Note: the PDK is modified. The flow below ran on ASAP7 with modified .lib files, in which the cells' delays, pin capacitances and power were randomly rescaled. The results are therefore not those of the original ASAP7. The other PDK files (.lef, .gds, wire RC) are unchanged.

$ cat config.mk
export PLATFORM = asap7
export DESIGN_NAME = data_mem_ctrl
export DESIGN_NICKNAME = d
export VERILOG_FILES = /design/src/rtl/data_mem_ctrl.sv
export SDC_FILE = /design/constraint.sdc
export NUM_CORES = 1
export LEC_CHECK = 0
export BUFFER_PORTS_ARGS = -buffer_cell BUFx2_ASAP7_75t_R
export CORE_MARGIN = 1.2
export CORE_UTILIZATION = 55
export CORNER = TC
export CTS_CLUSTER_DIAMETER = 15
export DETAILED_ROUTE_END_ITERATION = 16
export PLACE_DENSITY = 0.8
export SYNTH_ARGS = -nofsm -noshare
export SYNTH_HDL_FRONTEND = slang
export SYNTH_SLANG_ARGS = --single-unit
export TC_NLDM_LIB_FILES = /design/modified/asap7sc7p5t_AO_RVT_TT_nldm_211120.lib /design/modified/asap7sc7p5t_INVBUF_RVT_TT_nldm_220122.lib /design/modified/asap7sc7p5t_OA_RVT_TT_nldm_211120.lib /design/modified/asap7sc7p5t_SIMPLE_RVT_TT_nldm_211120.lib /design/modified/asap7sc7p5t_SEQ_RVT_TT_nldm_220123.lib
$ cat constraint.sdc
# times in ps, capacitances in fF
create_clock -name clk -period 1280 [get_ports clk]
set_clock_uncertainty 20 [all_clocks]
set_input_delay 256 -clock clk [delete_from_list [all_inputs] [get_ports clk]]
set_output_delay 256 -clock clk [all_outputs]
set_load 2 [all_outputs]
$ cat src/rtl/data_mem_ctrl.sv
// Word-organised data memory behind a fixed-latency load/store port.
// Byte/half/word lanes, alignment and range faults, completion counter.
module data_mem_ctrl #(
  parameter logic [31:0] ADDR_BASE   = 32'h1001_0000,
  parameter int          DEPTH_WORDS = 32,
  parameter int          WAIT_CYCLES = 1
) (
  input  logic        clk,
  input  logic        rst_n,
  input  logic        req,
  input  logic        we,
  input  logic [1:0]  size,
  input  logic        sign_ext,
  input  logic [31:0] addr,
  input  logic [31:0] wdata,
  output logic        busy,
  output logic        ready,
  output logic [31:0] rdata,
  output logic        fault,
  output logic [15:0] access_cnt
);

  localparam int          AW    = $clog2(DEPTH_WORDS);
  localparam logic [31:0] LIMIT = 32'(DEPTH_WORDS * 4);
  localparam logic [3:0]  WC    = 4'(WAIT_CYCLES);

  typedef enum logic [1:0] {
    IDLE,
    WAIT,
    ACCESS
  } state_t;

  state_t          state_q;
  logic [3:0]      wcnt_q;
  logic            we_q;
  logic            sx_q;
  logic            flt_q;
  logic [1:0]      size_q;
  logic [31:0]     wdata_q;
  logic [AW+1:0]   off_q;
  logic            busy_q;
  logic            ready_q;
  logic            fault_q;
  logic [31:0]     rdata_q;
  logic [15:0]     access_cnt_q;

  logic [31:0]     mem [DEPTH_WORDS];

  logic [31:0]     off_d;
  logic            flt_d;
  logic [AW-1:0]   idx;
  logic [1:0]      lane;
  logic [31:0]     word_r;
  logic [31:0]     shifted;
  logic [31:0]     ld_val;
  logic [31:0]     st_word;
  logic            do_store;

  // Offset decode and fault classification at acceptance time
  always_comb begin
    off_d = addr - ADDR_BASE;
    flt_d = (size == 2'b11)
          | ((size == 2'b01) & off_d[0])
          | ((size == 2'b10) & (|off_d[1:0]))
          | (off_d >= LIMIT);
  end

  assign idx    = off_q[AW+1:2];
  assign lane   = off_q[1:0];
  assign word_r = mem[idx];

  // Load lane extraction with optional sign extension
  always_comb begin
    shifted = word_r >> {lane, 3'b000};
    ld_val  = word_r;
    case (size_q)
      2'b00:
        ld_val = sx_q ? {{24{shifted[7]}}, shifted[7:0]}
                      : {24'b0, shifted[7:0]};
      2'b01:
        ld_val = sx_q ? {{16{shifted[15]}}, shifted[15:0]}
                      : {16'b0, shifted[15:0]};
      default:
        ld_val = word_r;
    endcase
  end

  // Store merge: only the addressed lanes change
  always_comb begin
    st_word = word_r;
    case (size_q)
      2'b00:   st_word[{lane, 3'b000} +: 8] = wdata_q[7:0];
      2'b01:   st_word[{lane[1], 4'b0000} +: 16] = wdata_q[15:0];
      default: st_word = wdata_q;
    endcase
  end

  assign do_store = rst_n & (state_q == ACCESS) & we_q & ~flt_q;

  // Storage array, deliberately not reset
  always_ff @(posedge clk) begin
    if (do_store) mem[idx] <= st_word;
  end

  // Access sequencer with registered handshake outputs
  always_ff @(posedge clk or negedge rst_n) begin
    if (!rst_n) begin
      state_q      <= IDLE;
      wcnt_q       <= '0;
      we_q         <= 1'b0;
      sx_q         <= 1'b0;
      flt_q        <= 1'b0;
      size_q       <= '0;
      wdata_q      <= '0;
      off_q        <= '0;
      busy_q       <= 1'b0;
      ready_q      <= 1'b0;
      fault_q      <= 1'b0;
      rdata_q      <= '0;
      access_cnt_q <= '0;
    end else begin
      ready_q <= 1'b0;
      fault_q <= 1'b0;
      rdata_q <= '0;
      unique case (state_q)
        IDLE: begin
          if (req) begin
            we_q    <= we;
            sx_q    <= sign_ext;
            size_q  <= size;
            wdata_q <= wdata;
            off_q   <= off_d[AW+1:0];
            flt_q   <= flt_d;
            busy_q  <= 1'b1;
            if (WC == 4'd0) begin
              state_q <= ACCESS;
              wcnt_q  <= '0;
            end else begin
              state_q <= WAIT;
              wcnt_q  <= WC;
            end
          end
        end
        WAIT: begin
          wcnt_q <= wcnt_q - 4'd1;
          if (wcnt_q <= 4'd1) state_q <= ACCESS;
        end
        ACCESS: begin
          state_q <= IDLE;
          busy_q  <= 1'b0;
          ready_q <= 1'b1;
          fault_q <= flt_q;
          if (!flt_q) begin
            access_cnt_q <= access_cnt_q + 16'd1;
            if (!we_q) rdata_q <= ld_val;
          end
        end
        default: state_q <= IDLE;
      endcase
    end
  end

  assign busy       = busy_q;
  assign ready      = ready_q;
  assign rdata      = rdata_q;
  assign fault      = fault_q;
  assign access_cnt = access_cnt_q;

endmodule
$ cat asap7_excerpts/config.mk
# Excerpt of asap7/config.mk
# The design's config.mk overrides what is set with ?=.
export DONT_USE_CELLS          = *x1p*_ASAP7* *xp*_ASAP7*
export DONT_USE_CELLS          += SDF* ICG*
export PLACE_DENSITY ?= 0.60
export MIN_ROUTING_LAYER       ?= M2
export MIN_CLK_ROUTING_LAYER   ?= M4
export MAX_ROUTING_LAYER       ?= M7
$ cat asap7_excerpts/tech.lef
# Excerpt of asap7/lef/asap7_tech_1x_201209.lef
LAYER M1
  TYPE ROUTING ;
  DIRECTION VERTICAL ;
  PITCH 0.036 ;
  WIDTH 0.018 ;
END M1
LAYER M2
  TYPE ROUTING ;
  DIRECTION HORIZONTAL ;
  WIDTH 0.018 ;
  PITCH 0.045 0.036 ;
END M2
LAYER M3
  TYPE ROUTING ;
  DIRECTION VERTICAL ;
  PITCH 0.036 ;
  WIDTH 0.018 ;
END M3
LAYER M4
  TYPE ROUTING ;
  DIRECTION HORIZONTAL ;
  PITCH 0.048 ;
  WIDTH 0.024 ;
END M4
LAYER M5
  TYPE ROUTING ;
  DIRECTION VERTICAL ;
  PITCH 0.048 ;
  WIDTH 0.024 ;
END M5
LAYER M6
  TYPE ROUTING ;
  DIRECTION HORIZONTAL ;
  PITCH 0.064 ;
  WIDTH 0.032 ;
END M6
LAYER M7
  TYPE ROUTING ;
  DIRECTION VERTICAL ;
  PITCH 0.064 ;
  WIDTH 0.032 ;
  TYPE ROUTING ;
  DIRECTION VERTICAL ;
END M7
# Excerpt of asap7/lef/asap7sc7p5t_28_R_1x_220121a.lef
SITE asap7sc7p5t
  CLASS CORE ;
  SIZE 0.054 BY 0.270 ;
END asap7sc7p5t
$ cat asap7_excerpts/setRC.tcl
# Excerpt of asap7/setRC.tcl
# Resistance in kohm and capacitance in fF, per um of wire. Final timing uses extracted values instead.
set_layer_rc -layer M2 -resistance 4.62311E-02 -capacitance 1.84542E-01
set_layer_rc -layer M3 -resistance 3.63251E-02 -capacitance 1.53955E-01
set_layer_rc -layer M4 -resistance 2.03083E-02 -capacitance 1.89434E-01
set_layer_rc -layer M5 -resistance 1.93005E-02 -capacitance 1.71593E-01
set_layer_rc -layer M6 -resistance 1.18619E-02 -capacitance 1.76146E-01
set_layer_rc -layer M7 -resistance 1.25311E-02 -capacitance 1.47030E-01
set_wire_rc -signal -resistance 3.23151E-02 -capacitance 1.73323E-01
set_wire_rc -clock -resistance 5.13971E-02 -capacitance 1.44549E-01
$ cat asap7_excerpts/modified/cells.lib
/* modified .lib: these are not the original PDK's values */
/* Excerpt of the modified library that the flow read. It holds, for a selection of cell families,
   the type with the most instances after synthesis (run 1). Some cells of the worst setup path
   after synthesis (run 1) are included. Some of that path's arcs have their delay table, with only
   the index points near the path's slews and loads. Further tables are examples, with their first
   few index points only. All files have the units and conditions of the first. Other cells,
   attributes and tables are omitted. */
/* /design/modified/asap7sc7p5t_AO_RVT_TT_nldm_211120.lib (modified) */
library (asap7sc7p5t_AO_RVT_TT_nldm_211120) {
  delay_model : table_lookup;
  capacitive_load_unit (1,ff);
  leakage_power_unit : "1pW";
  time_unit : "1ps";
  voltage_unit : "1V";
  input_threshold_pct_fall : 50;
  input_threshold_pct_rise : 50;
  nom_voltage : 0.7;
  output_threshold_pct_fall : 50;
  output_threshold_pct_rise : 50;
  slew_lower_threshold_pct_fall : 10;
  slew_lower_threshold_pct_rise : 10;
  slew_upper_threshold_pct_fall : 90;
  slew_upper_threshold_pct_rise : 90;
  lu_table_template (delay_template_7x7_x1) {
    variable_1 : input_net_transition;
    variable_2 : total_output_net_capacitance;
  }
  cell (AO21x1_ASAP7_75t_R) {
    area : 0.08748;
    leakage_power () {
      value : 276.639;
    }
    pin (Y) {
      direction : output;
      function : "(A1 * A2) + (B)";
      max_capacitance : 46.08;
      timing () {
        related_pin : "A2";
        timing_sense : positive_unate;
        timing_type : combinational;
        cell_rise (delay_template_7x7_x1) {
          index_1 ("20, 40");
          index_2 ("0.72, 1.44");
          values ( \
            "21.6476, 24.9958", \
            "25.7388, 29.1754" \
          );
        }
      }
    }
    pin (A1) {
      direction : input;
      capacitance : 0.533784;
      rise_capacitance : 0.533784;
      fall_capacitance : 0.52558;
    }
    pin (A2) {
      direction : input;
      capacitance : 0.547219;
      rise_capacitance : 0.547219;
      fall_capacitance : 0.546826;
    }
    pin (B) {
      direction : input;
      capacitance : 0.547908;
      rise_capacitance : 0.54193;
      fall_capacitance : 0.547908;
    }
  }
}
/* /design/modified/asap7sc7p5t_INVBUF_RVT_TT_nldm_220122.lib (modified) */
library (asap7sc7p5t_INVBUF_RVT_TT_nldm_211120) {
  lu_table_template (delay_template_7x7_x1) {
    variable_1 : input_net_transition;
    variable_2 : total_output_net_capacitance;
  }
  cell (BUFx2_ASAP7_75t_R) {
    area : 0.0729;
    leakage_power () {
      value : 143.247;
    }
    pin (Y) {
      direction : output;
      function : "A";
      max_capacitance : 92.16;
      timing () {
        related_pin : "A";
        timing_sense : positive_unate;
        timing_type : combinational;
        cell_rise (delay_template_7x7_x1) {
          index_1 ("10, 20, 40");
          index_2 ("2.88, 5.76, 11.52");
          values ( \
            "19.5565, 24.9752, 35.1018", \
            "22.4532, 27.7509, 37.8751", \
            "27.3152, 32.6682, 42.8357" \
          );
        }
      }
    }
    pin (A) {
      direction : input;
      capacitance : 0.55565;
      rise_capacitance : 0.55565;
      fall_capacitance : 0.555599;
    }
  }
  cell (INVx1_ASAP7_75t_R) {
    area : 0.04374;
    leakage_power () {
      value : 70.5991;
    }
    pin (Y) {
      direction : output;
      function : "!A";
      max_capacitance : 46.08;
      timing () {
        related_pin : "A";
        timing_sense : negative_unate;
        timing_type : combinational;
        cell_rise (delay_template_7x7_x1) {
          index_1 ("5, 10");
          index_2 ("0.72, 1.44, 2.88");
          values ( \
            "7.25251, 10.3333, 16.3543", \
            "9.13433, 12.1967, 18.1785" \
          );
        }
      }
    }
    pin (A) {
      direction : input;
      capacitance : 0.576533;
      rise_capacitance : 0.576533;
      fall_capacitance : 0.576272;
    }
  }
}
/* /design/modified/asap7sc7p5t_OA_RVT_TT_nldm_211120.lib (modified) */
library (asap7sc7p5t_OA_RVT_TT_nldm_211120) {
  lu_table_template (delay_template_7x7_x1) {
    variable_1 : input_net_transition;
    variable_2 : total_output_net_capacitance;
  }
  power_lut_template (power_template_7x7_x1) {
    variable_1 : input_transition_time;
    variable_2 : total_output_net_capacitance;
  }
  cell (OA21x2_ASAP7_75t_R) {
    area : 0.10206;
    leakage_power () {
      value : 200.939;
    }
    pin (Y) {
      direction : output;
      function : "(A1 * B) + (A2 * B)";
      max_capacitance : 92.16;
      timing () {
        related_pin : "A1";
        timing_sense : positive_unate;
        timing_type : combinational;
        cell_rise (delay_template_7x7_x1) {
          index_1 ("5, 10");
          index_2 ("1.44, 2.88");
          values ( \
            "15.3555, 18.0403", \
            "16.4627, 19.1456" \
          );
        }
      }
      internal_power () {
        related_pin : "B";
        when : "(!A1 * A2)";
        rise_power (power_template_7x7_x1) {
          index_1 ("5, 10");
          index_2 ("1.44, 2.88");
          values ( \
            "0.250583, 0.262692", \
            "0.245241, 0.256985" \
          );
        }
      }
    }
    pin (A1) {
      direction : input;
      capacitance : 0.477028;
      rise_capacitance : 0.470545;
      fall_capacitance : 0.477028;
    }
    pin (A2) {
      direction : input;
      capacitance : 0.503006;
      rise_capacitance : 0.502175;
      fall_capacitance : 0.503006;
    }
    pin (B) {
      direction : input;
      capacitance : 0.492482;
      rise_capacitance : 0.492482;
      fall_capacitance : 0.485995;
    }
  }
}
/* /design/modified/asap7sc7p5t_SIMPLE_RVT_TT_nldm_211120.lib (modified) */
library (asap7sc7p5t_SIMPLE_RVT_TT_nldm_211120) {
  lu_table_template (delay_template_7x7_x1) {
    variable_1 : input_net_transition;
    variable_2 : total_output_net_capacitance;
  }
  power_lut_template (power_template_7x7_x1) {
    variable_1 : input_transition_time;
    variable_2 : total_output_net_capacitance;
  }
  cell (AND2x2_ASAP7_75t_R) {
    area : 0.08748;
    leakage_power () {
      value : 161.769;
    }
    pin (Y) {
      direction : output;
      function : "(A * B)";
      max_capacitance : 92.16;
      timing () {
        related_pin : "B";
        timing_sense : positive_unate;
        timing_type : combinational;
        cell_rise (delay_template_7x7_x1) {
          index_1 ("20, 40");
          index_2 ("2.88, 5.76, 11.52, 23.04");
          values ( \
            "29.0523, 35.6559, 47.9954, 72.0957", \
            "34.4945, 41.1741, 53.4695, 77.5772" \
          );
        }
      }
    }
    pin (A) {
      direction : input;
      capacitance : 0.410827;
      rise_capacitance : 0.410827;
      fall_capacitance : 0.399588;
    }
    pin (B) {
      direction : input;
      capacitance : 0.447374;
      rise_capacitance : 0.447121;
      fall_capacitance : 0.447374;
    }
  }
  cell (AND5x1_ASAP7_75t_R) {
    area : 0.11664;
    pin (Y) {
      direction : output;
      function : "(A * B * C * D * E)";
      max_capacitance : 368.64;
      timing () {
        related_pin : "D";
        timing_sense : positive_unate;
        timing_type : combinational;
        cell_rise (delay_template_7x7_x1) {
          index_1 ("5, 10");
          index_2 ("5.76, 11.52");
          values ( \
            "63.1511, 87.857", \
            "64.3027, 89.0098" \
          );
        }
      }
    }
    pin (A) {
      direction : input;
      capacitance : 0.438136;
      rise_capacitance : 0.436512;
      fall_capacitance : 0.438136;
    }
    pin (B) {
      direction : input;
      capacitance : 0.397513;
      rise_capacitance : 0.397513;
      fall_capacitance : 0.388433;
    }
    pin (C) {
      direction : input;
      capacitance : 0.396724;
      rise_capacitance : 0.396724;
      fall_capacitance : 0.386653;
    }
    pin (D) {
      direction : input;
      capacitance : 0.397947;
      rise_capacitance : 0.397947;
      fall_capacitance : 0.386977;
    }
    pin (E) {
      direction : input;
      capacitance : 0.42927;
      rise_capacitance : 0.42927;
      fall_capacitance : 0.417448;
    }
  }
  cell (NAND2x1_ASAP7_75t_R) {
    area : 0.08748;
    leakage_power () {
      value : 150.539;
    }
    pin (Y) {
      direction : output;
      function : "(!A) + (!B)";
      max_capacitance : 46.08;
      timing () {
        related_pin : "A";
        timing_sense : negative_unate;
        timing_type : combinational;
        cell_rise (delay_template_7x7_x1) {
          index_1 ("5, 10, 20");
          index_2 ("0.72, 1.44");
          values ( \
            "7.78283, 10.006", \
            "9.06937, 11.3655", \
            "11.813, 14.0659" \
          );
        }
      }
      internal_power () {
        related_pin : "B";
        rise_power (power_template_7x7_x1) {
          index_1 ("5, 10");
          index_2 ("0.72, 1.44");
          values ( \
            "0.290843, 0.302412", \
            "0.2794, 0.288465" \
          );
        }
      }
    }
    pin (A) {
      direction : input;
      capacitance : 0.960478;
      rise_capacitance : 0.960478;
      fall_capacitance : 0.925352;
    }
    pin (B) {
      direction : input;
      capacitance : 0.960621;
      rise_capacitance : 0.959178;
      fall_capacitance : 0.960621;
    }
  }
  cell (NOR2x1_ASAP7_75t_R) {
    area : 0.08748;
    leakage_power () {
      value : 180.538;
    }
    pin (Y) {
      direction : output;
      function : "(!A * !B)";
      max_capacitance : 46.08;
      timing () {
        related_pin : "A";
        timing_sense : negative_unate;
        timing_type : combinational;
        cell_rise (delay_template_7x7_x1) {
          index_1 ("5, 10, 20");
          index_2 ("0.72, 1.44, 2.88");
          values ( \
            "6.55228, 8.53302, 12.4351", \
            "7.6138, 9.61018, 13.5326", \
            "9.2992, 11.5207, 15.4641" \
          );
        }
      }
    }
    pin (A) {
      direction : input;
      capacitance : 0.700952;
      rise_capacitance : 0.67462;
      fall_capacitance : 0.700952;
    }
    pin (B) {
      direction : input;
      capacitance : 0.712026;
      rise_capacitance : 0.712026;
      fall_capacitance : 0.710297;
    }
  }
  cell (OR4x1_ASAP7_75t_R) {
    area : 0.10206;
    leakage_power () {
      value : 199.861;
    }
    pin (Y) {
      direction : output;
      function : "(A) + (B) + (C) + (D)";
      max_capacitance : 46.08;
      timing () {
        related_pin : "A";
        timing_sense : positive_unate;
        timing_type : combinational;
        cell_rise (delay_template_7x7_x1) {
          index_1 ("5, 10");
          index_2 ("0.72, 1.44");
          values ( \
            "12.5517, 15.4028", \
            "14.128, 16.9656" \
          );
        }
      }
    }
    pin (A) {
      direction : input;
      capacitance : 0.417322;
      rise_capacitance : 0.417322;
      fall_capacitance : 0.414749;
    }
    pin (B) {
      direction : input;
      capacitance : 0.386298;
      rise_capacitance : 0.378752;
      fall_capacitance : 0.386298;
    }
    pin (C) {
      direction : input;
      capacitance : 0.383444;
      rise_capacitance : 0.37592;
      fall_capacitance : 0.383444;
    }
    pin (D) {
      direction : input;
      capacitance : 0.397062;
      rise_capacitance : 0.388354;
      fall_capacitance : 0.397062;
    }
  }
  cell (TIEHIx1_ASAP7_75t_R) {
    area : 0.04374;
    leakage_power () {
      value : 1.37663;
    }
    pin (H) {
      direction : output;
      function : "1";
    }
  }
  cell (XNOR2x2_ASAP7_75t_R) {
    area : 0.16038;
    leakage_power () {
      value : 366.632;
    }
    pin (Y) {
      direction : output;
      function : "(A * B) + (!A * !B)";
      max_capacitance : 92.16;
      timing () {
        related_pin : "A";
        timing_sense : positive_unate;
        timing_type : combinational;
        when : "B";
        cell_rise (delay_template_7x7_x1) {
          index_1 ("5, 10, 20");
          index_2 ("1.44, 2.88");
          values ( \
            "20.1097, 23.5035", \
            "21.17, 24.5633", \
            "23.2345, 26.6166" \
          );
        }
      }
    }
    pin (A) {
      direction : input;
      capacitance : 1.04074;
      rise_capacitance : 1.03618;
      fall_capacitance : 1.04074;
    }
    pin (B) {
      direction : input;
      capacitance : 1.00617;
      rise_capacitance : 1.00617;
      fall_capacitance : 0.894274;
    }
  }
}
/* /design/modified/asap7sc7p5t_SEQ_RVT_TT_nldm_220123.lib (modified) */
library (asap7sc7p5t_SEQ_RVT_TT_nldm_220123) {
  lu_table_template (delay_template_7x7) {
    variable_1 : input_net_transition;
    variable_2 : total_output_net_capacitance;
  }
  power_lut_template (passive_power_template_7x1) {
    variable_1 : input_transition_time;
  }
  cell (DFFHQNx1_ASAP7_75t_R) {
    area : 0.2916;
    leakage_power () {
      value : 473.258;
    }
    pin (QN) {
      direction : output;
      function : "IQN";
      max_capacitance : 46.08;
      timing () {
        related_pin : "CLK";
        timing_sense : non_unate;
        timing_type : rising_edge;
        cell_rise (delay_template_7x7) {
          index_1 ("5, 10");
          index_2 ("0.72, 1.44");
          values ( \
            "52.5119, 57.9695", \
            "54.4447, 59.9085" \
          );
        }
      }
    }
    pin (CLK) {
      direction : input;
      capacitance : 0.346557;
      rise_capacitance : 0.346361;
      fall_capacitance : 0.346557;
      internal_power () {
        when : "(!D * !QN)";
        fall_power (passive_power_template_7x1) {
          index_1 ("5, 10, 20");
          values ( \
            "0.832064, 0.827087, 0.818534" \
          );
        }
      }
    }
    pin (D) {
      direction : input;
      capacitance : 0.40794;
      rise_capacitance : 0.40794;
      fall_capacitance : 0.405665;
    }
    ff (IQN,IQNN) {
      clocked_on : "CLK";
      next_state : "!D";
    }
  }
}
# results with the modified .lib
# Word-level counts from Yosys, hierarchy flattened
# Memories as Yosys holds them, arrays and structs flattened.
# Index checks and enable logic that the tools add are counted.
# Widths: inputs -> output; s select.
[totals] reg_bits=101 mem_bits_rw=1024 input_bits=71 out_inout_bits=51 word_cells=73 mem_count=1
[classes] addsub=5 n_lt_le_gt_ge=2 n_eq_ne=8 n_shift=5 n_mux=20 n_bitwise=9 reduce_logical=10
[memory_table] memory="mem" depth=32 width=32 rd=1 rd_clocked_by_memory_dff=0 wr=1 line_no="47" source="logic [31:0] mem [DEPTH_WORDS];"
[op_table] operator="$mux 32" count=5
[op_table] operator="$pmux 32 s2" count=2
[op_table] operator="$bwmux 32" count=2
[op_table] operator="$ge 32x8->1 const B" count=1
[op_table] operator="$shift 16x7->32 const A" count=1
[op_table] operator="$shift 8x7->32 const A" count=1
[op_table] operator="$shiftx 16x7->32" count=1
[op_table] operator="$shiftx 8x7->32" count=1
[op_table] operator="$shr 32x5->16" count=1
[op_table] operator="$sub 32x29->32 const B" count=1
[op_table] operator="$add 16x1->16 const B" count=1
[op_table] operator="$neg 5->7" count=2
[op_table] operator="$reduce_and 2->1" count=5
[op_table] operator="$pmux 4 s2" count=1
[op_table] operator="$eq 2x1->1 const B" count=3
[op_table] operator="$eq 2x2->1 const B" count=3
[op_table] operator="$and 1x1->1" count=5
[op_table] operator="$mux 1" count=5
[op_table] operator="$le 4x1->1 const B" count=1
[op_table] operator="$logic_not 2->1" count=2
[op_table] operator="$mux 2" count=2
[op_table] operator="$mux 4" count=1
[op_table] operator="$ne 2x2->1 const B" count=2
[op_table] operator="$pmux 2 s2" count=1
[op_table] operator="other kinds (6)" count=9

# Logic depth before layout (Yosys ltp)
# Gate-level depths: netlist (run 1).
# An unclocked memory read counts as a cell.
[logic_depth] depth_word=7 mapped_depth=14 ltp_nobuf=8

# Worst setup path before layout (run 1)
# Ideal clock, no wire load.
[synth_path] kind="input-to-reg" startpoint="input port rst_n" endpoint="memory mem[18][0]" setup_ps=20.8 arrival_ps=427.6 required_ps=1239.2 path_slack_ps=811.6 stages=5 n_path_buf=2 path_cell_list="AND5x1 BUFx2 BUFx2 AND2x2 AO21x1"
[synth_via] elab_chain_len=5
[synth_rtl] element="start, declared" line_no="9" source="input logic rst_n,"
[synth_rtl] element="$and 1x1->1 (3 in series)" line_no="98" source="assign do_store = rst_n & (state_q == ACCESS) & we_q & ~flt_q;"
[synth_rtl] element="$mux 1" line_no="102" source="if (do_store) mem[idx] <= st_word;"
[synth_rtl] element="$mux 1 (not written as such)" line_no="102"
[synth_rtl] element="end, declared" line_no="47"
# Every way passes these cells.

# Worst setup path after layout (run 1)
[layout_path] startpoint="register off_q[3]" endpoint="memory mem[3][12]"
[layout_via] elab_chain_len=3 elab_cells_between_ends=4 cone_classes="mux: 3; memory: 1"
[layout_rtl] element="start, declared" line_no="40" source="logic [AW+1:0] off_q;"
[layout_rtl] element="start signal, assigned" line_no="132" source="off_q <= off_d[AW+1:0];"
[layout_rtl] element="$mem_v2 32x32"
[layout_rtl] element="$bwmux 32, on equally long branches" line_no="93, 92"
[layout_rtl] element="$pmux 32 s2" line_no="91" source="case (size_q)"
# Parallel ways exist; a longest one is shown, timed or not.

# The excerpt's cells in the synthesized netlist (run 1)
[synth_cell_usage] cell="OA21x2" count=1128 area_um2=115.124
[synth_cell_usage] cell="DFFHQNx1" count=1024 area_um2=298.598
[synth_cell_usage] cell="NAND2x1" count=960 area_um2=83.981
[synth_cell_usage] cell="AO21x1" count=765 area_um2=66.922
[synth_cell_usage] cell="INVx1" count=583 area_um2=25.500
[synth_cell_usage] cell="BUFx2" count=517 area_um2=37.689
[synth_cell_usage] cell="NOR2x1" count=226 area_um2=19.770
[synth_cell_usage] cell="AND2x2" count=107 area_um2=9.360
[synth_cell_usage] cell="OR4x1" count=66 area_um2=6.736
[synth_cell_usage] cell="XNOR2x2" count=9 area_um2=1.443
[synth_cell_usage] cell="AND5x1" count=2 area_um2=0.233
[synth_cell_usage] cell="TIEHIx1" count=1 area_um2=0.044
[synth_cell_usage] cell="other types (26)" count=857 area_um2=124.542
[synth_cell_usage] cell="total" count=6245 area_um2=789.944

# Cell delays on the worst setup path before layout (run 1)
# Ideal clock, no wire load.
[synth_launch] kind="input-to-reg" input_arrival_ps=256.0
[synth_arcs] cell="AND5x1" arc="D -> Y" edge_in_out="rise -> rise" input_slew_ps=0.0 output_load_fF=2.47 arc_delay_ps=47.9
[synth_arcs] cell="BUFx2" arc="A -> Y" edge_in_out="rise -> rise" input_slew_ps=33.2 output_load_fF=7.36 arc_delay_ps=33.8
[synth_arcs] cell="BUFx2" arc="A -> Y" edge_in_out="rise -> rise" input_slew_ps=31.8 output_load_fF=5.53 arc_delay_ps=30.2
[synth_arcs] cell="AND2x2" arc="B -> Y" edge_in_out="rise -> rise" input_slew_ps=24.8 output_load_fF=5.80 arc_delay_ps=37.1
[synth_arcs] cell="AO21x1" arc="A2 -> Y" edge_in_out="rise -> rise" input_slew_ps=31.9 output_load_fF=0.41 arc_delay_ps=22.6
[synth_path_end] arrival_ps=427.6 required_ps=1239.2 path_slack_ps=811.6

# results with the modified .lib
==> results of run 1 <==
[path summary, 6_finish.rpt]
check / from / endpoint / cells past startpoint
worst max-delay path: off_q[3]$_DFFE_PN0P_ / mem[3][12]$_DFFE_PP_ / 11
worst min-delay path: mem[5][23]$_DFFE_PP_ / mem[5][23]$_DFFE_PP_ / 2
worst max register to register: off_q[3]$_DFFE_PN0P_ / mem[3][12]$_DFFE_PP_ / 11
worst min register to register: mem[5][23]$_DFFE_PP_ / mem[5][23]$_DFFE_PP_ / 2
max in group asynchronous: rst_n / rdata[20]$_DFF_PN0_ / 2
min in group asynchronous: rst_n / wdata_q[1]$_DFFE_PN0P_ / 1
[cells in the mapped netlist (all sizes together), types with 8 or more instances]
master,n
OA21,1128
DFFHQN,1024
NAND2,960
AO21,765
BUF,594
INV,585
OA211,470
NOR2,226
AND2,117
DFFASRHQN,101
OR4,66
OR3,39
AO32,33
AND3,26
OR2,18
OAI21,13
AOI21,10
OR5,10
AO221,9
XNOR2,9
AND4,8
[flip-flops by register name (all words and copies together) (netlist names)]
signal	cells
rdata	32
fault	1
wdata_q	32
sx_q	1
size_q	2
busy	1
wcnt_q	4
we_q	1
off_q	7
mem	1024
access_cnt	16
ready	1
state_q	2
flt_q	1
[worst reg2reg max path: stages, from the launching register on]
cell                     delay, ps
DFFASRHQNx1_ASAP7_75t_R         75
BUFx6f_ASAP7_75t_R              60
BUFx6f_ASAP7_75t_R              87
BUFx3_ASAP7_75t_R              189
NOR2x1_ASAP7_75t_R              52
AO21x1_ASAP7_75t_R              27
AO21x1_ASAP7_75t_R              23
AO21x1_ASAP7_75t_R              23
OR4x1_ASAP7_75t_R               58
OA211x2_ASAP7_75t_R             36
AO221x1_ASAP7_75t_R             97
OA21x2_ASAP7_75t_R              57
[report_power, final]
group | leakage [nW] | switching [W] | total, W | internal, W
Combinational | 800 | 0.00103 | 0.00178 | 0.000749
Clock | 34.9 | 0.000304 | 0.000580 | 0.000276
Sequential | 486 | 0.0000422 | 0.00158 | 0.00154
[area by class of cell]
class / count / area share, %
Multi-Input combinational cell: 3940 / 48.0
Sequential cell: 1125 / 42.3
Inverter: 585 / 3.23
Clock buffer: 75 / 2.51
Timing Repair Buffer: 183 / 1.92
Tap cell: 348 / 1.27
Tie cell: 101 / 0.555
Clock inverter: 19 / 0.192
[cells by family after synthesis]
kind of cell           count (synthesis)  synth area share [%]
AND/OR/NAND/NOR                     1474                  16.6
flip-flops                          1125                  42.6
other                                  1               0.00554
XOR/XNOR                              10                 0.203
AO/OA/AOI/OAI                       2456                  31.5
buffers and inverters               1179                  9.00
[stage by stage]
step,instances,hold WS (ps),power (W)
after CTS,6376,41.0,0.00390
final,6376,41.7,0.00395
after detailed placement,6282,40.5,0.00336
after global routing,6376,42.8,0.00401
after floorplan,6345,39.2,0.00320
after global placement,6282,40.6,0.00336
[routing by layer]
layer  vias to the layer above  global-route usage [%]  share of wire (%)
M1                       20300                       -                  -
M2                       31000                    32.5                 36
M3                        4379                    27.0                 48
M4                         243                    3.75                 15
M5                           2                    1.42                1.4
M6                           0                       0                  0
M7                           -                       0                  0
==> flow_results.xml, run 1 <==
<?xml version="1.0" encoding="UTF-8"?>
<metrics>
  <group name="drt">
    <metric name="vias_per_cell" unit="">8.77</metric>
    <metric name="count_of_nets_left_with_antenna_violations_after_detail_routing" unit="">0</metric>
    <metric name="m2_wire_length" unit="um">6650</metric>
    <metric name="wl_m4" unit="um">2740</metric>
    <metric name="routed_wirelength" unit="um">18600</metric>
    <metric name="routedWlPerCell" unit="um">2.92</metric>
    <metric name="drc" unit="">0</metric>
    <metric name="dr_pass1_iterations" unit="">4</metric>
    <metric name="route.vias.total" unit="">55900</metric>
    <metric name="detailedRoute.firstIterationViolations" unit="">1625</metric>
    <metric name="dr_wl_m3" unit="um">8940</metric>
  </group>
  <group name="placed_design">
    <metric name="place_congestion" unit="">0.595</metric>
    <metric name="place.detailed.hpwl" unit="um">10800</metric>
    <metric name="placedInstanceArea" unit="um^2">774</metric>
    <metric name="place_ws" unit="ps">537</metric>
    <metric name="port_buffers" unit="">121</metric>
  </group>
  <group name="pwr">
    <metric name="total_leakage_power" unit="nW">1320</metric>
    <metric name="power.density" unit="mW/mm^2">4960</metric>
    <metric name="worst_ir_drop_on_vdd" unit="mV">3.09</metric>
  </group>
  <group name="yosys">
    <metric name="netlist_area" unit="um^2">790</metric>
    <metric name="synth_cell_type_count" unit="">38</metric>
    <metric name="per_instance_average_area_after_synthesis" unit="um^2">0.126</metric>
    <metric name="synth-main-ff-cell" unit="">DFFHQNx1_ASAP7_75t_R</metric>
    <metric name="synth_area_leaders" unit="">DFFHQNx1_ASAP7_75t_R, OA21x2_ASAP7_75t_R, NAND2x1_ASAP7_75t_R, AO21x1_ASAP7_75t_R, OA211x2_ASAP7_75t_R</metric>
    <metric name="synth_warnings" unit="">1</metric>
    <metric name="synth.yosys.seq_area_share" unit="%">42.6</metric>
    <metric name="synth-seq-cells" unit="">1125</metric>
    <metric name="synthDominantAreaCellType" unit="">DFFHQNx1_ASAP7_75t_R</metric>
    <metric name="syn-instance-count" unit="">6245</metric>
    <metric name="postSynth.asyncResetShare" unit="%">8.98</metric>
    <metric name="yosysTopAreaCellShare" unit="%">37.8</metric>
  </group>
  <group name="timing">
    <metric name="max_clock_freq" unit="MHz">1230</metric>
    <metric name="relSlewSlack" unit="%">-12.0</metric>
    <metric name="tightest_slew" unit="ps">358</metric>
    <metric name="setup_viol" unit="">0</metric>
    <metric name="final-hold-violation-count" unit="">0</metric>
    <metric name="post-route-worst-setup-slack" unit="ps">468</metric>
    <metric name="slew_limit_fails" unit="">49</metric>
    <metric name="rsz0062_at_grt" unit="">false</metric>
    <metric name="final.setup.tns" unit="ps">0</metric>
    <metric name="final_period_minus_worst_setup_slack" unit="ps">812</metric>
    <metric name="finalCritPeriodShare" unit="%">63.4</metric>
  </group>
  <group name="cells_and_area">
    <metric name="n_fill_cell" unit="">6964</metric>
    <metric name="layout.nets" unit="">6058</metric>
    <metric name="most_common_cell_after_layout_fill_and_taps_aside" unit="">OA21x2_ASAP7_75t_R</metric>
    <metric name="utilization" unit="%">56.0</metric>
    <metric name="sequential_cell_area" unit="um^2">337</metric>
    <metric name="area_growth_syn_to_layout" unit="%">0.755</metric>
    <metric name="antenna-diode-count" unit="">0</metric>
    <metric name="postLayoutCellArea" unit="um^2">796</metric>
    <metric name="most-common-layout-cells" unit="">OA21x2_ASAP7_75t_R, DFFHQNx1_ASAP7_75t_R, NAND2x1_ASAP7_75t_R</metric>
    <metric name="multi_input_comb_area" unit="um^2">382</metric>
    <metric name="share_of_final_layout_standard_cells_stronger_than_drive_strength_1" unit="%">33.8</metric>
  </group>
  <group name="worst_setup_path">
    <metric name="worst_ep_arrival_time" unit="ps">878</metric>
    <metric name="crit_path_frequent_cell" unit="">AO21x1_ASAP7_75t_R</metric>
    <metric name="chain_of_cells_forming_the_critical_path" unit="">BUFx6f &gt; BUFx6f &gt; BUFx3 &gt; NOR2x1 &gt; AO21x1 &gt; AO21x1 &gt; AO21x1 &gt; OR4x1 &gt; OA211x2 &gt; AO221x1 &gt; OA21x2</metric>
    <metric name="cp_slowest_cell" unit="">BUFx3_ASAP7_75t_R</metric>
    <metric name="reg2reg_setup_slack" unit="ps">468</metric>
    <metric name="worst-path-max-fanout" unit="">119</metric>
    <metric name="crit_family" unit="">compound AO/OA/AOI/OAI gates</metric>
    <metric name="setup.worst_path.end_class" unit="">flip-flop</metric>
    <metric name="setup.worst_path.class" unit="">reg -&gt; reg</metric>
    <metric name="path_buf_inv" unit="">3</metric>
    <metric name="worst-endpoint-required" unit="ps">1346</metric>
    <metric name="worst_setup_path_start_kind" unit="">flip-flop</metric>
    <metric name="slowest_delay" unit="ps">103</metric>
  </group>
  <group name="min_path">
    <metric name="min_path_type" unit="">reg -&gt; reg</metric>
  </group>
  <group name="clocking">
    <metric name="tritoncts" unit="">done</metric>
    <metric name="ctsHtreeMaxLevel" unit="">2</metric>
    <metric name="ctsResizeCount" unit="">0</metric>
    <metric name="clock_latency" unit="ps">99</metric>
    <metric name="root_cell_of_the_clock_tree" unit="">BUFx8_ASAP7_75t_R</metric>
    <metric name="clk_path_buf_depth" unit="">3</metric>
    <metric name="post-cts-setup-buffers" unit="">0</metric>
    <metric name="cts_made_buffers" unit="">51</metric>
    <metric name="cts_sinks" unit="">1125</metric>
    <metric name="clk_transition_reported_paths" unit="ps">16</metric>
    <metric name="hold_buffer_count_at_cts" unit="">0</metric>
  </group>
  <group name="global_route">
    <metric name="global_route.overflow_total" unit="">0</metric>
    <metric name="grt_start_max_net_pins" unit="">182</metric>
    <metric name="global_route_wire_length_before_repair" unit="um">27600</metric>
    <metric name="vias_in_the_first_global_route" unit="">48100</metric>
    <metric name="global_route.usage.total" unit="%">13.3</metric>
  </group>
  <group name="die">
    <metric name="core-area" unit="mm^2">0.00142</metric>
    <metric name="boundary_pins" unit="">122</metric>
    <metric name="die-area" unit="mm^2">0.00162</metric>
    <metric name="dieWidth" unit="um">40.3</metric>
    <metric name="floorplan.initialDensity" unit="%">55.6</metric>
    <metric name="rows" unit="">139</metric>
    <metric name="die_h" unit="um">40.3</metric>
  </group>
  <group name="run_status">
    <metric name="run_status" unit="">complete, but fails checks</metric>
    <metric name="failing_checks" unit="">max-slew violations</metric>
  </group>
  <group name="job">
    <metric name="timing.max_cap.violations" unit="">0</metric>
  </group>
</metrics>
Power figures use the tool's default switching activity.
==> run 2: changes to the inputs <==
--- a/config.mk
+++ b/config.mk
@@ -5,6 +5,7 @@
 export SDC_FILE = /design/constraint.sdc
 export NUM_CORES = 1
 export LEC_CHECK = 0
+export ABC_AREA = 1
 export BUFFER_PORTS_ARGS = -buffer_cell BUFx2_ASAP7_75t_R
 export CORE_MARGIN = 1.2
 export CORE_UTILIZATION = 55
==> constraint.sdc (replaced) <==
# times in ps, capacitances in fF
create_clock -name clk -period 790 [get_ports clk]
set_clock_uncertainty 20 [all_clocks]
set_input_delay 158 -clock clk [delete_from_list [all_inputs] [get_ports clk]]
set_output_delay 158 -clock clk [all_outputs]
set_load 2 [all_outputs]
# results with the modified .lib
==> run 2 against run 1 <==
The run now ends clean; total power rose by 81%; non-clock buffer count rose by 60; final cell count fell by 5.3%; sequential share of layout area fell by 1.1 points; combinational power rose by 110%; flip-flop and latch count did not move; largest cell class unchanged.
==> flow_results.xml, run 2 <==
<?xml version="1.0" encoding="UTF-8"?>
<metrics>
  <group name="timing">
    <metric name="final.setup.tns" unit="ps">0</metric>
    <metric name="finalCritPeriodShare" unit="%">77.6</metric>
    <metric name="slew_limit_fails" unit="">0</metric>
    <metric name="tightest_slew" unit="ps">266</metric>
    <metric name="setup_viol" unit="">0</metric>
    <metric name="relSlewSlack" unit="%">17.0</metric>
    <metric name="post-route-worst-setup-slack" unit="ps">177</metric>
    <metric name="final-hold-violation-count" unit="">0</metric>
    <metric name="max_clock_freq" unit="MHz">1630</metric>
    <metric name="rsz0062_at_grt" unit="">false</metric>
    <metric name="final_period_minus_worst_setup_slack" unit="ps">613</metric>
  </group>
  <group name="cells_and_area">
    <metric name="top_register" unit="">mem</metric>
    <metric name="area_growth_syn_to_layout" unit="%">0.533</metric>
    <metric name="antenna-diode-count" unit="">0</metric>
    <metric name="most_common_cell_after_layout_fill_and_taps_aside" unit="">OAI21x1_ASAP7_75t_R</metric>
    <metric name="largest_register_ffs" unit="">1024</metric>
    <metric name="most-common-layout-cells" unit="">OAI21x1_ASAP7_75t_R, DFFHQNx1_ASAP7_75t_R, AO21x1_ASAP7_75t_R</metric>
    <metric name="layout.nets" unit="">5715</metric>
    <metric name="share_of_final_layout_standard_cells_stronger_than_drive_strength_1" unit="%">11.0</metric>
    <metric name="postLayoutCellArea" unit="um^2">816</metric>
  </group>
  <group name="worst_setup_path">
    <metric name="slowest_delay" unit="ps">93</metric>
    <metric name="setup.worst_path.end_class" unit="">flip-flop</metric>
    <metric name="chain_of_cells_forming_the_critical_path" unit="">INVx4 &gt; NAND2x2 &gt; BUFx24 &gt; OAI22x1 &gt; OA21x2 &gt; NOR2x1 &gt; NAND2x1 &gt; NOR2x1 &gt; NOR2x1 &gt; OA21x2 &gt; NOR2x2 &gt; OAI21x1</metric>
    <metric name="worst_ep_arrival_time" unit="ps">673</metric>
    <metric name="cp_slowest_cell" unit="">DFFASRHQNx1_ASAP7_75t_R</metric>
    <metric name="worst-path-max-fanout" unit="">118</metric>
    <metric name="path_buf_inv" unit="">2</metric>
    <metric name="crit_family" unit="">simple AND/OR/NAND/NOR gates</metric>
    <metric name="r2r.worst_path.cells" unit="">12</metric>
    <metric name="crit_path_frequent_cell" unit="">NOR2x1_ASAP7_75t_R</metric>
    <metric name="worst-endpoint-required" unit="ps">851</metric>
    <metric name="setup.worst_path.class" unit="">reg -&gt; reg</metric>
    <metric name="critical_path_depth" unit="">12</metric>
    <metric name="worst_setup_path_start_kind" unit="">flip-flop</metric>
  </group>
  <group name="global_route">
    <metric name="global_route.overflow_total" unit="">0</metric>
    <metric name="vias_in_the_first_global_route" unit="">47600</metric>
    <metric name="global_route.usage.total" unit="%">12.9</metric>
    <metric name="grt_start_max_net_pins" unit="">119</metric>
    <metric name="global_route_wire_length_before_repair" unit="um">27500</metric>
  </group>
  <group name="placed_design">
    <metric name="port_buffers" unit="">121</metric>
    <metric name="place_ws" unit="ps">222</metric>
    <metric name="place_congestion" unit="">0.589</metric>
    <metric name="placedInstanceArea" unit="um^2">795</metric>
    <metric name="place.detailed.hpwl" unit="um">11300</metric>
  </group>
  <group name="pwr">
    <metric name="switchingPower" unit="W">0.00295</metric>
    <metric name="internal-power" unit="W">0.00419</metric>
    <metric name="power.share.sequential" unit="%">35.5</metric>
    <metric name="total_leakage_power" unit="nW">1250</metric>
    <metric name="p_clk_share" unit="%">13.1</metric>
    <metric name="finalPower" unit="W">0.00714</metric>
    <metric name="switching_share" unit="%">41.3</metric>
    <metric name="power.density" unit="mW/mm^2">8740</metric>
    <metric name="pwr-share-comb" unit="%">51.5</metric>
    <metric name="worst_ir_drop_on_vdd" unit="mV">4.49</metric>
  </group>
  <group name="yosys">
    <metric name="synthDominantAreaCellType" unit="">DFFHQNx1_ASAP7_75t_R</metric>
    <metric name="yosysTopAreaCellShare" unit="%">36.8</metric>
    <metric name="syn-instance-count" unit="">5841</metric>
    <metric name="postSynth.asyncResetShare" unit="%">8.98</metric>
    <metric name="netlist_area" unit="um^2">812</metric>
    <metric name="yosysMostFrequentCell" unit="">OAI21x1_ASAP7_75t_R</metric>
    <metric name="synth_cell_type_count" unit="">38</metric>
    <metric name="synth_area_leaders" unit="">DFFHQNx1_ASAP7_75t_R, OAI21x1_ASAP7_75t_R, AO21x1_ASAP7_75t_R, NOR2x1_ASAP7_75t_R, OAI22x1_ASAP7_75t_R</metric>
    <metric name="per_instance_average_area_after_synthesis" unit="um^2">0.139</metric>
    <metric name="synth-seq-cells" unit="">1125</metric>
    <metric name="synth.yosys.seq_area_share" unit="%">41.5</metric>
    <metric name="synth-main-ff-cell" unit="">DFFHQNx1_ASAP7_75t_R</metric>
    <metric name="synth.top_cells.by_count" unit="">OAI21x1_ASAP7_75t_R, DFFHQNx1_ASAP7_75t_R, AO21x1_ASAP7_75t_R</metric>
    <metric name="synth_warnings" unit="">1</metric>
  </group>
  <group name="clocking">
    <metric name="hold_buffer_count_at_cts" unit="">0</metric>
    <metric name="cts_sinks" unit="">1125</metric>
    <metric name="clk_transition_reported_paths" unit="ps">16</metric>
    <metric name="post-cts-setup-buffers" unit="">0</metric>
    <metric name="root_cell_of_the_clock_tree" unit="">BUFx8_ASAP7_75t_R</metric>
    <metric name="ctsResizeCount" unit="">0</metric>
    <metric name="cts_made_buffers" unit="">51</metric>
    <metric name="ctsHtreeMaxLevel" unit="">2</metric>
    <metric name="tritoncts" unit="">done</metric>
    <metric name="clock_latency" unit="ps">99</metric>
    <metric name="clk_path_buf_depth" unit="">3</metric>
  </group>
  <group name="die">
    <metric name="core-area" unit="mm^2">0.00146</metric>
    <metric name="rows" unit="">141</metric>
    <metric name="die_h" unit="um">40.8</metric>
    <metric name="dieWidth" unit="um">40.8</metric>
    <metric name="floorplan.initialDensity" unit="%">55.6</metric>
    <metric name="boundary_pins" unit="">122</metric>
    <metric name="die-area" unit="mm^2">0.00167</metric>
  </group>
  <group name="drt">
    <metric name="routedWlPerCell" unit="um">3.05</metric>
    <metric name="vias_per_cell" unit="">8.96</metric>
    <metric name="drc" unit="">0</metric>
    <metric name="route.vias.total" unit="">54100</metric>
    <metric name="detailedRoute.firstIterationViolations" unit="">1221</metric>
    <metric name="count_of_nets_left_with_antenna_violations_after_detail_routing" unit="">0</metric>
    <metric name="dr_pass1_iterations" unit="">4</metric>
    <metric name="routed_wirelength" unit="um">18400</metric>
  </group>
  <group name="min_path">
    <metric name="min_path_type" unit="">in -&gt; async</metric>
  </group>
  <group name="job">
    <metric name="timing.max_cap.violations" unit="">0</metric>
  </group>
  <group name="run_status">
    <metric name="run_status" unit="">completed</metric>
  </group>
</metrics>
## run 2: changes by cell type after synthesis, sizes merged, moves of 43 or more
cell	before	now
OAI22	7	354
AND2	117	10
OA21	1128	146
NAND2	960	265
NOR2	226	734
INV	585	244
OA22	1	56
OA211	470	0
NOR3	1	44
AO21	765	1001
OR4	66	4
AOI21	10	77
OAI21	13	1092
AOI22	7	57
## run 2: final cells by class
class	instances	area, um^2
repair buffers	243	21.8
multi-input cells	3878	410
well taps	353	10.3
inverters	244	11.2
clock inverters	15	1.41
clock buffers	78	20.0
fillers	6921	643
flip-flops and latches	1125	337
tie cells	101	4.42
## run 2: power by group through the flow
stage | registers (W) | clock network [W] | logic, W
5_1_grt | 0.00253 | 0.000975 | 0.00377
3_5_place_dp | 0.00260 | 0 | 0.00359
6_report | 0.00253 | 0.000931 | 0.00367
2_1_floorplan | 0.00258 | 0 | 0.00342
3_3_place_gp | 0.00260 | 0 | 0.00357
4_1_cts | 0.00254 | 0.000929 | 0.00359
## run 2: cell families (layout without fill, tap and decap cells)
logic type / count (synthesis) / in the layout / share of synthesized area (%)
AO/OA/AOI/OAI: 2785 / 2785 / 37.8
XOR/XNOR: 13 / 13 / 0.257
buffers and inverters: 837 / 580 / 7.98
flip-flops: 1125 / 1125 / 41.5
other: 1 / 101 / 0.00539
AND/OR/NAND/NOR: 1080 / 1080 / 12.5
## run 2: metal layers
| layer | GRT usage (%) | up-vias | wire length [um] |
|---|---|---|---|
| M1 | - | 19600 | - |
| M2 | 31.0 | 30500 | 6580 |
| M3 | 27.0 | 3817 | 9130 |
| M4 | 3.06 | 206 | 2380 |
| M5 | 1.56 | 0 | 306 |
| M6 | 0 | 0 | 0 |
| M7 | 0 | - | 0 |
## run 2: per-stage QoR
step                utilization [%]  instances  hold WS (ps)
finish                         55.9       6037          32.6
global route                   55.9       6037          24.8
CTS                            55.9       6037          24.6
detailed placement             54.5       5944          44.3
global placement               54.5       5944          43.6
floorplan                         -       5941          42.6
## run 2: final timing paths
path	startpoint	endpoint	slack, ps
worst max-delay path	off_q[3]$_DFFE_PN0P_	mem[17][26]$_DFFE_PP_	177
worst min-delay path	rst_n	access_cnt[9]$_DFFE_PN0P_	33
min in group clk	mem[29][2]$_DFFE_PP_	mem[29][2]$_DFFE_PP_	44
worst min register to register	mem[29][2]$_DFFE_PP_	mem[29][2]$_DFFE_PP_	44
worst max register to register	off_q[3]$_DFFE_PN0P_	mem[17][26]$_DFFE_PP_	177
max in group asynchronous	rst_n	wdata_q[29]$_DFFE_PN0P_	589
==> run 3: changes to the inputs <==
--- a/config.mk
+++ b/config.mk
@@ -12,7 +12,7 @@
 export CORNER = TC
 export CTS_CLUSTER_DIAMETER = 15
 export DETAILED_ROUTE_END_ITERATION = 16
-export PLACE_DENSITY = 0.8
+export PLACE_DENSITY = 0.82
 export SYNTH_ARGS = -nofsm -noshare
 export SYNTH_HDL_FRONTEND = slang
 export SYNTH_SLANG_ARGS = --single-unit
==> constraint.sdc (replaced) <==
# times in ps, capacitances in fF
create_clock -name clk -period 490 [get_ports clk]
set_clock_uncertainty 20 [all_clocks]
set_input_delay 98 -clock clk [delete_from_list [all_inputs] [get_ports clk]]
set_output_delay 98 -clock clk [all_outputs]
set_load 2 [all_outputs]
# results with the modified .lib
==> run 3 against run 2 <==
Design area grew 2.2%; clock-buffer cell count grew 7; maximum frequency grew 27%; non-clock buffer count grew 176; utilization grew 1.2 points; clock power grew 61%; critical path depth shrank 3; critical endpoint is now mem[11][16]$_DFFE_PP_.
==> flow_results.xml, run 3 (synthesis gave the netlist of run 2 again) <==
<?xml version="1.0" encoding="UTF-8"?>
<metrics>
  <group name="clocking">
    <metric name="ctsHtreeMaxLevel" unit="">2</metric>
    <metric name="clock_latency" unit="ps">101</metric>
    <metric name="cts_made_buffers" unit="">51</metric>
    <metric name="clk_transition_reported_paths" unit="ps">16</metric>
    <metric name="clk_path_buf_depth" unit="">3</metric>
    <metric name="tritoncts" unit="">done</metric>
    <metric name="hold_buffer_count_at_cts" unit="">43</metric>
    <metric name="post-cts-setup-buffers" unit="">0</metric>
    <metric name="ctsResizeCount" unit="">0</metric>
    <metric name="cts_sinks" unit="">1125</metric>
    <metric name="root_cell_of_the_clock_tree" unit="">BUFx8_ASAP7_75t_R</metric>
  </group>
  <group name="global_route">
    <metric name="global_route_wire_length_before_repair" unit="um">28700</metric>
    <metric name="vias_in_the_first_global_route" unit="">48600</metric>
    <metric name="global_route.usage.total" unit="%">13.5</metric>
    <metric name="global_route.overflow_total" unit="">0</metric>
    <metric name="grt_start_max_net_pins" unit="">102</metric>
  </group>
  <group name="worst_setup_path">
    <metric name="worst_ep_arrival_time" unit="ps">539</metric>
    <metric name="worst-path-max-fanout" unit="">48</metric>
    <metric name="worst_setup_path_start_kind" unit="">flip-flop</metric>
    <metric name="setup.worst_path.end_class" unit="">flip-flop</metric>
    <metric name="slowest_delay" unit="ps">69</metric>
    <metric name="chain_of_cells_forming_the_critical_path" unit="">BUFx3 &gt; NOR2x2 &gt; INVx8 &gt; BUFx10 &gt; BUFx3 &gt; NOR2x2 &gt; BUFx6f &gt; AO21x1 &gt; OAI21x1</metric>
    <metric name="path_buf_inv" unit="">5</metric>
    <metric name="setup.worst_path.class" unit="">reg -&gt; reg</metric>
    <metric name="crit_family" unit="">buffers and inverters</metric>
    <metric name="worst-endpoint-required" unit="ps">545</metric>
    <metric name="cp_slowest_cell" unit="">DFFASRHQNx1_ASAP7_75t_R</metric>
  </group>
  <group name="drt">
    <metric name="m2_wire_length" unit="um">6590</metric>
    <metric name="route.vias.total" unit="">56100</metric>
    <metric name="count_of_nets_left_with_antenna_violations_after_detail_routing" unit="">0</metric>
    <metric name="detailedRoute.firstIterationViolations" unit="">1325</metric>
    <metric name="routedWlPerCell" unit="um">3.11</metric>
    <metric name="dr_pass1_iterations" unit="">4</metric>
    <metric name="vias_per_cell" unit="">9.02</metric>
    <metric name="dr_wl_m3" unit="um">9570</metric>
    <metric name="routed_wirelength" unit="um">19300</metric>
    <metric name="wl_m4" unit="um">2840</metric>
    <metric name="drc" unit="">0</metric>
  </group>
  <group name="cells_and_area">
    <metric name="most_common_cell_after_layout_fill_and_taps_aside" unit="">OAI21x1_ASAP7_75t_R</metric>
    <metric name="layout.nets" unit="">5891</metric>
    <metric name="top_register" unit="">mem</metric>
    <metric name="largest_register_ffs" unit="">1024</metric>
    <metric name="most-common-layout-cells" unit="">OAI21x1_ASAP7_75t_R, DFFHQNx1_ASAP7_75t_R, AO21x1_ASAP7_75t_R</metric>
    <metric name="final_cell_count_no_fill" unit="">6215</metric>
    <metric name="area_growth_syn_to_layout" unit="%">2.75</metric>
    <metric name="share_of_final_layout_standard_cells_stronger_than_drive_strength_1" unit="%">13.7</metric>
    <metric name="antenna-diode-count" unit="">0</metric>
  </group>
  <group name="pwr">
    <metric name="total_leakage_power" unit="nW">1280</metric>
    <metric name="worst_ir_drop_on_vdd" unit="mV">6.70</metric>
    <metric name="power.density" unit="mW/mm^2">14100</metric>
    <metric name="finalPower" unit="W">0.0117</metric>
  </group>
  <group name="placed_design">
    <metric name="place_ws" unit="ps">41.6</metric>
    <metric name="place.detailed.hpwl" unit="um">12300</metric>
    <metric name="port_buffers" unit="">121</metric>
    <metric name="place_congestion" unit="">0.620</metric>
    <metric name="placed_cells" unit="">6076</metric>
  </group>
  <group name="die">
    <metric name="rows" unit="">141</metric>
    <metric name="floorplan.initialDensity" unit="%">55.6</metric>
    <metric name="die_h" unit="um">40.8</metric>
    <metric name="boundary_pins" unit="">122</metric>
    <metric name="die-area" unit="mm^2">0.00167</metric>
    <metric name="core-area" unit="mm^2">0.00146</metric>
    <metric name="dieWidth" unit="um">40.8</metric>
  </group>
  <group name="timing">
    <metric name="final.setup.tns" unit="ps">0</metric>
    <metric name="post-route-worst-setup-slack" unit="ps">6.64</metric>
    <metric name="finalCritPeriodShare" unit="%">98.6</metric>
    <metric name="max_clock_freq" unit="MHz">2070</metric>
    <metric name="relSlewSlack" unit="%">27.9</metric>
    <metric name="setup_viol" unit="">0</metric>
    <metric name="tightest_slew" unit="ps">231</metric>
    <metric name="timing.hold.ws" unit="ps">9.02</metric>
    <metric name="slew_limit_fails" unit="">0</metric>
    <metric name="final-hold-violation-count" unit="">0</metric>
    <metric name="rsz0062_at_grt" unit="">false</metric>
    <metric name="final_period_minus_worst_setup_slack" unit="ps">483</metric>
  </group>
  <group name="min_path">
    <metric name="min_path_type" unit="">in -&gt; reg</metric>
  </group>
  <group name="job">
    <metric name="timing.max_cap.violations" unit="">0</metric>
  </group>
  <group name="run_status">
    <metric name="run_status" unit="">completed</metric>
  </group>
</metrics>
## run 3: cell count changes in the layout (fill, tap and decap cells not counted), moves of 4 or more
cell / previous run / this run
BUFx6f_ASAP7_75t_R: 25 / 82
INVx4_ASAP7_75t_R: 8 / 3
BUFx4f_ASAP7_75t_R: 7 / 12
BUFx16f_ASAP7_75t_R: 51 / 47
BUFx3_ASAP7_75t_R: 92 / 168
BUFx2_ASAP7_75t_R: 126 / 173
## run 3: cell type report
cell class                      instances  area (um^2)
Clock buffer                           85         20.0
Clock inverter                         10         1.81
Fill cell                            6645          625
Inverter                              244         11.2
Multi-Input combinational cell       3878          410
Sequential cell                      1125          337
Tap cell                              353         10.3
Tie cell                              101         4.42
Timing Repair Buffer                  419         39.5
## run 3: metal layers
metal	up-vias	GRT usage [%]	part of all wire (%)
M1	19900	-	-
M2	31300	32.8	34
M3	4558	28.2	50
M4	265	3.11	15
M5	5	1.57	1.6
M6	0	0	0.057
M7	-	0	0
## run 3: metrics by stage
stage	utilization, %	cell area, um^2
4_1_cts	57.2	834
6_report	57.2	835
3_3_place_gp	55.5	810
5_1_grt	57.2	835
2_1_floorplan	-	817
3_5_place_dp	55.5	810
## run 3: power breakdown
group	total [W]	switching, W	internal [W]
Sequential	0.00408	0.0000924	0.00398
Clock	0.00150	0.000796	0.000708
Combinational	0.00616	0.00396	0.00219
## run 3: worst paths after layout
path | from | end | slack, ps | cells after the start
setup / recovery | off_q[2]$_DFFE_PN0P_ | mem[11][16]$_DFFE_PP_ | 7 | 9
hold / removal | addr[2] | off_q[2]$_DFFE_PN0P_ | 9 | 2
setup reg to reg | off_q[2]$_DFFE_PN0P_ | mem[11][16]$_DFFE_PP_ | 7 | 9
hold reg to reg | mem[29][5]$_DFFE_PP_ | mem[29][5]$_DFFE_PP_ | 44 | 2
max in group asynchronous | rst_n | wdata_q[28]$_DFFE_PN0P_ | 349 | 4
min in group asynchronous | rst_n | ready$_DFF_PN0_ | 14 | 4
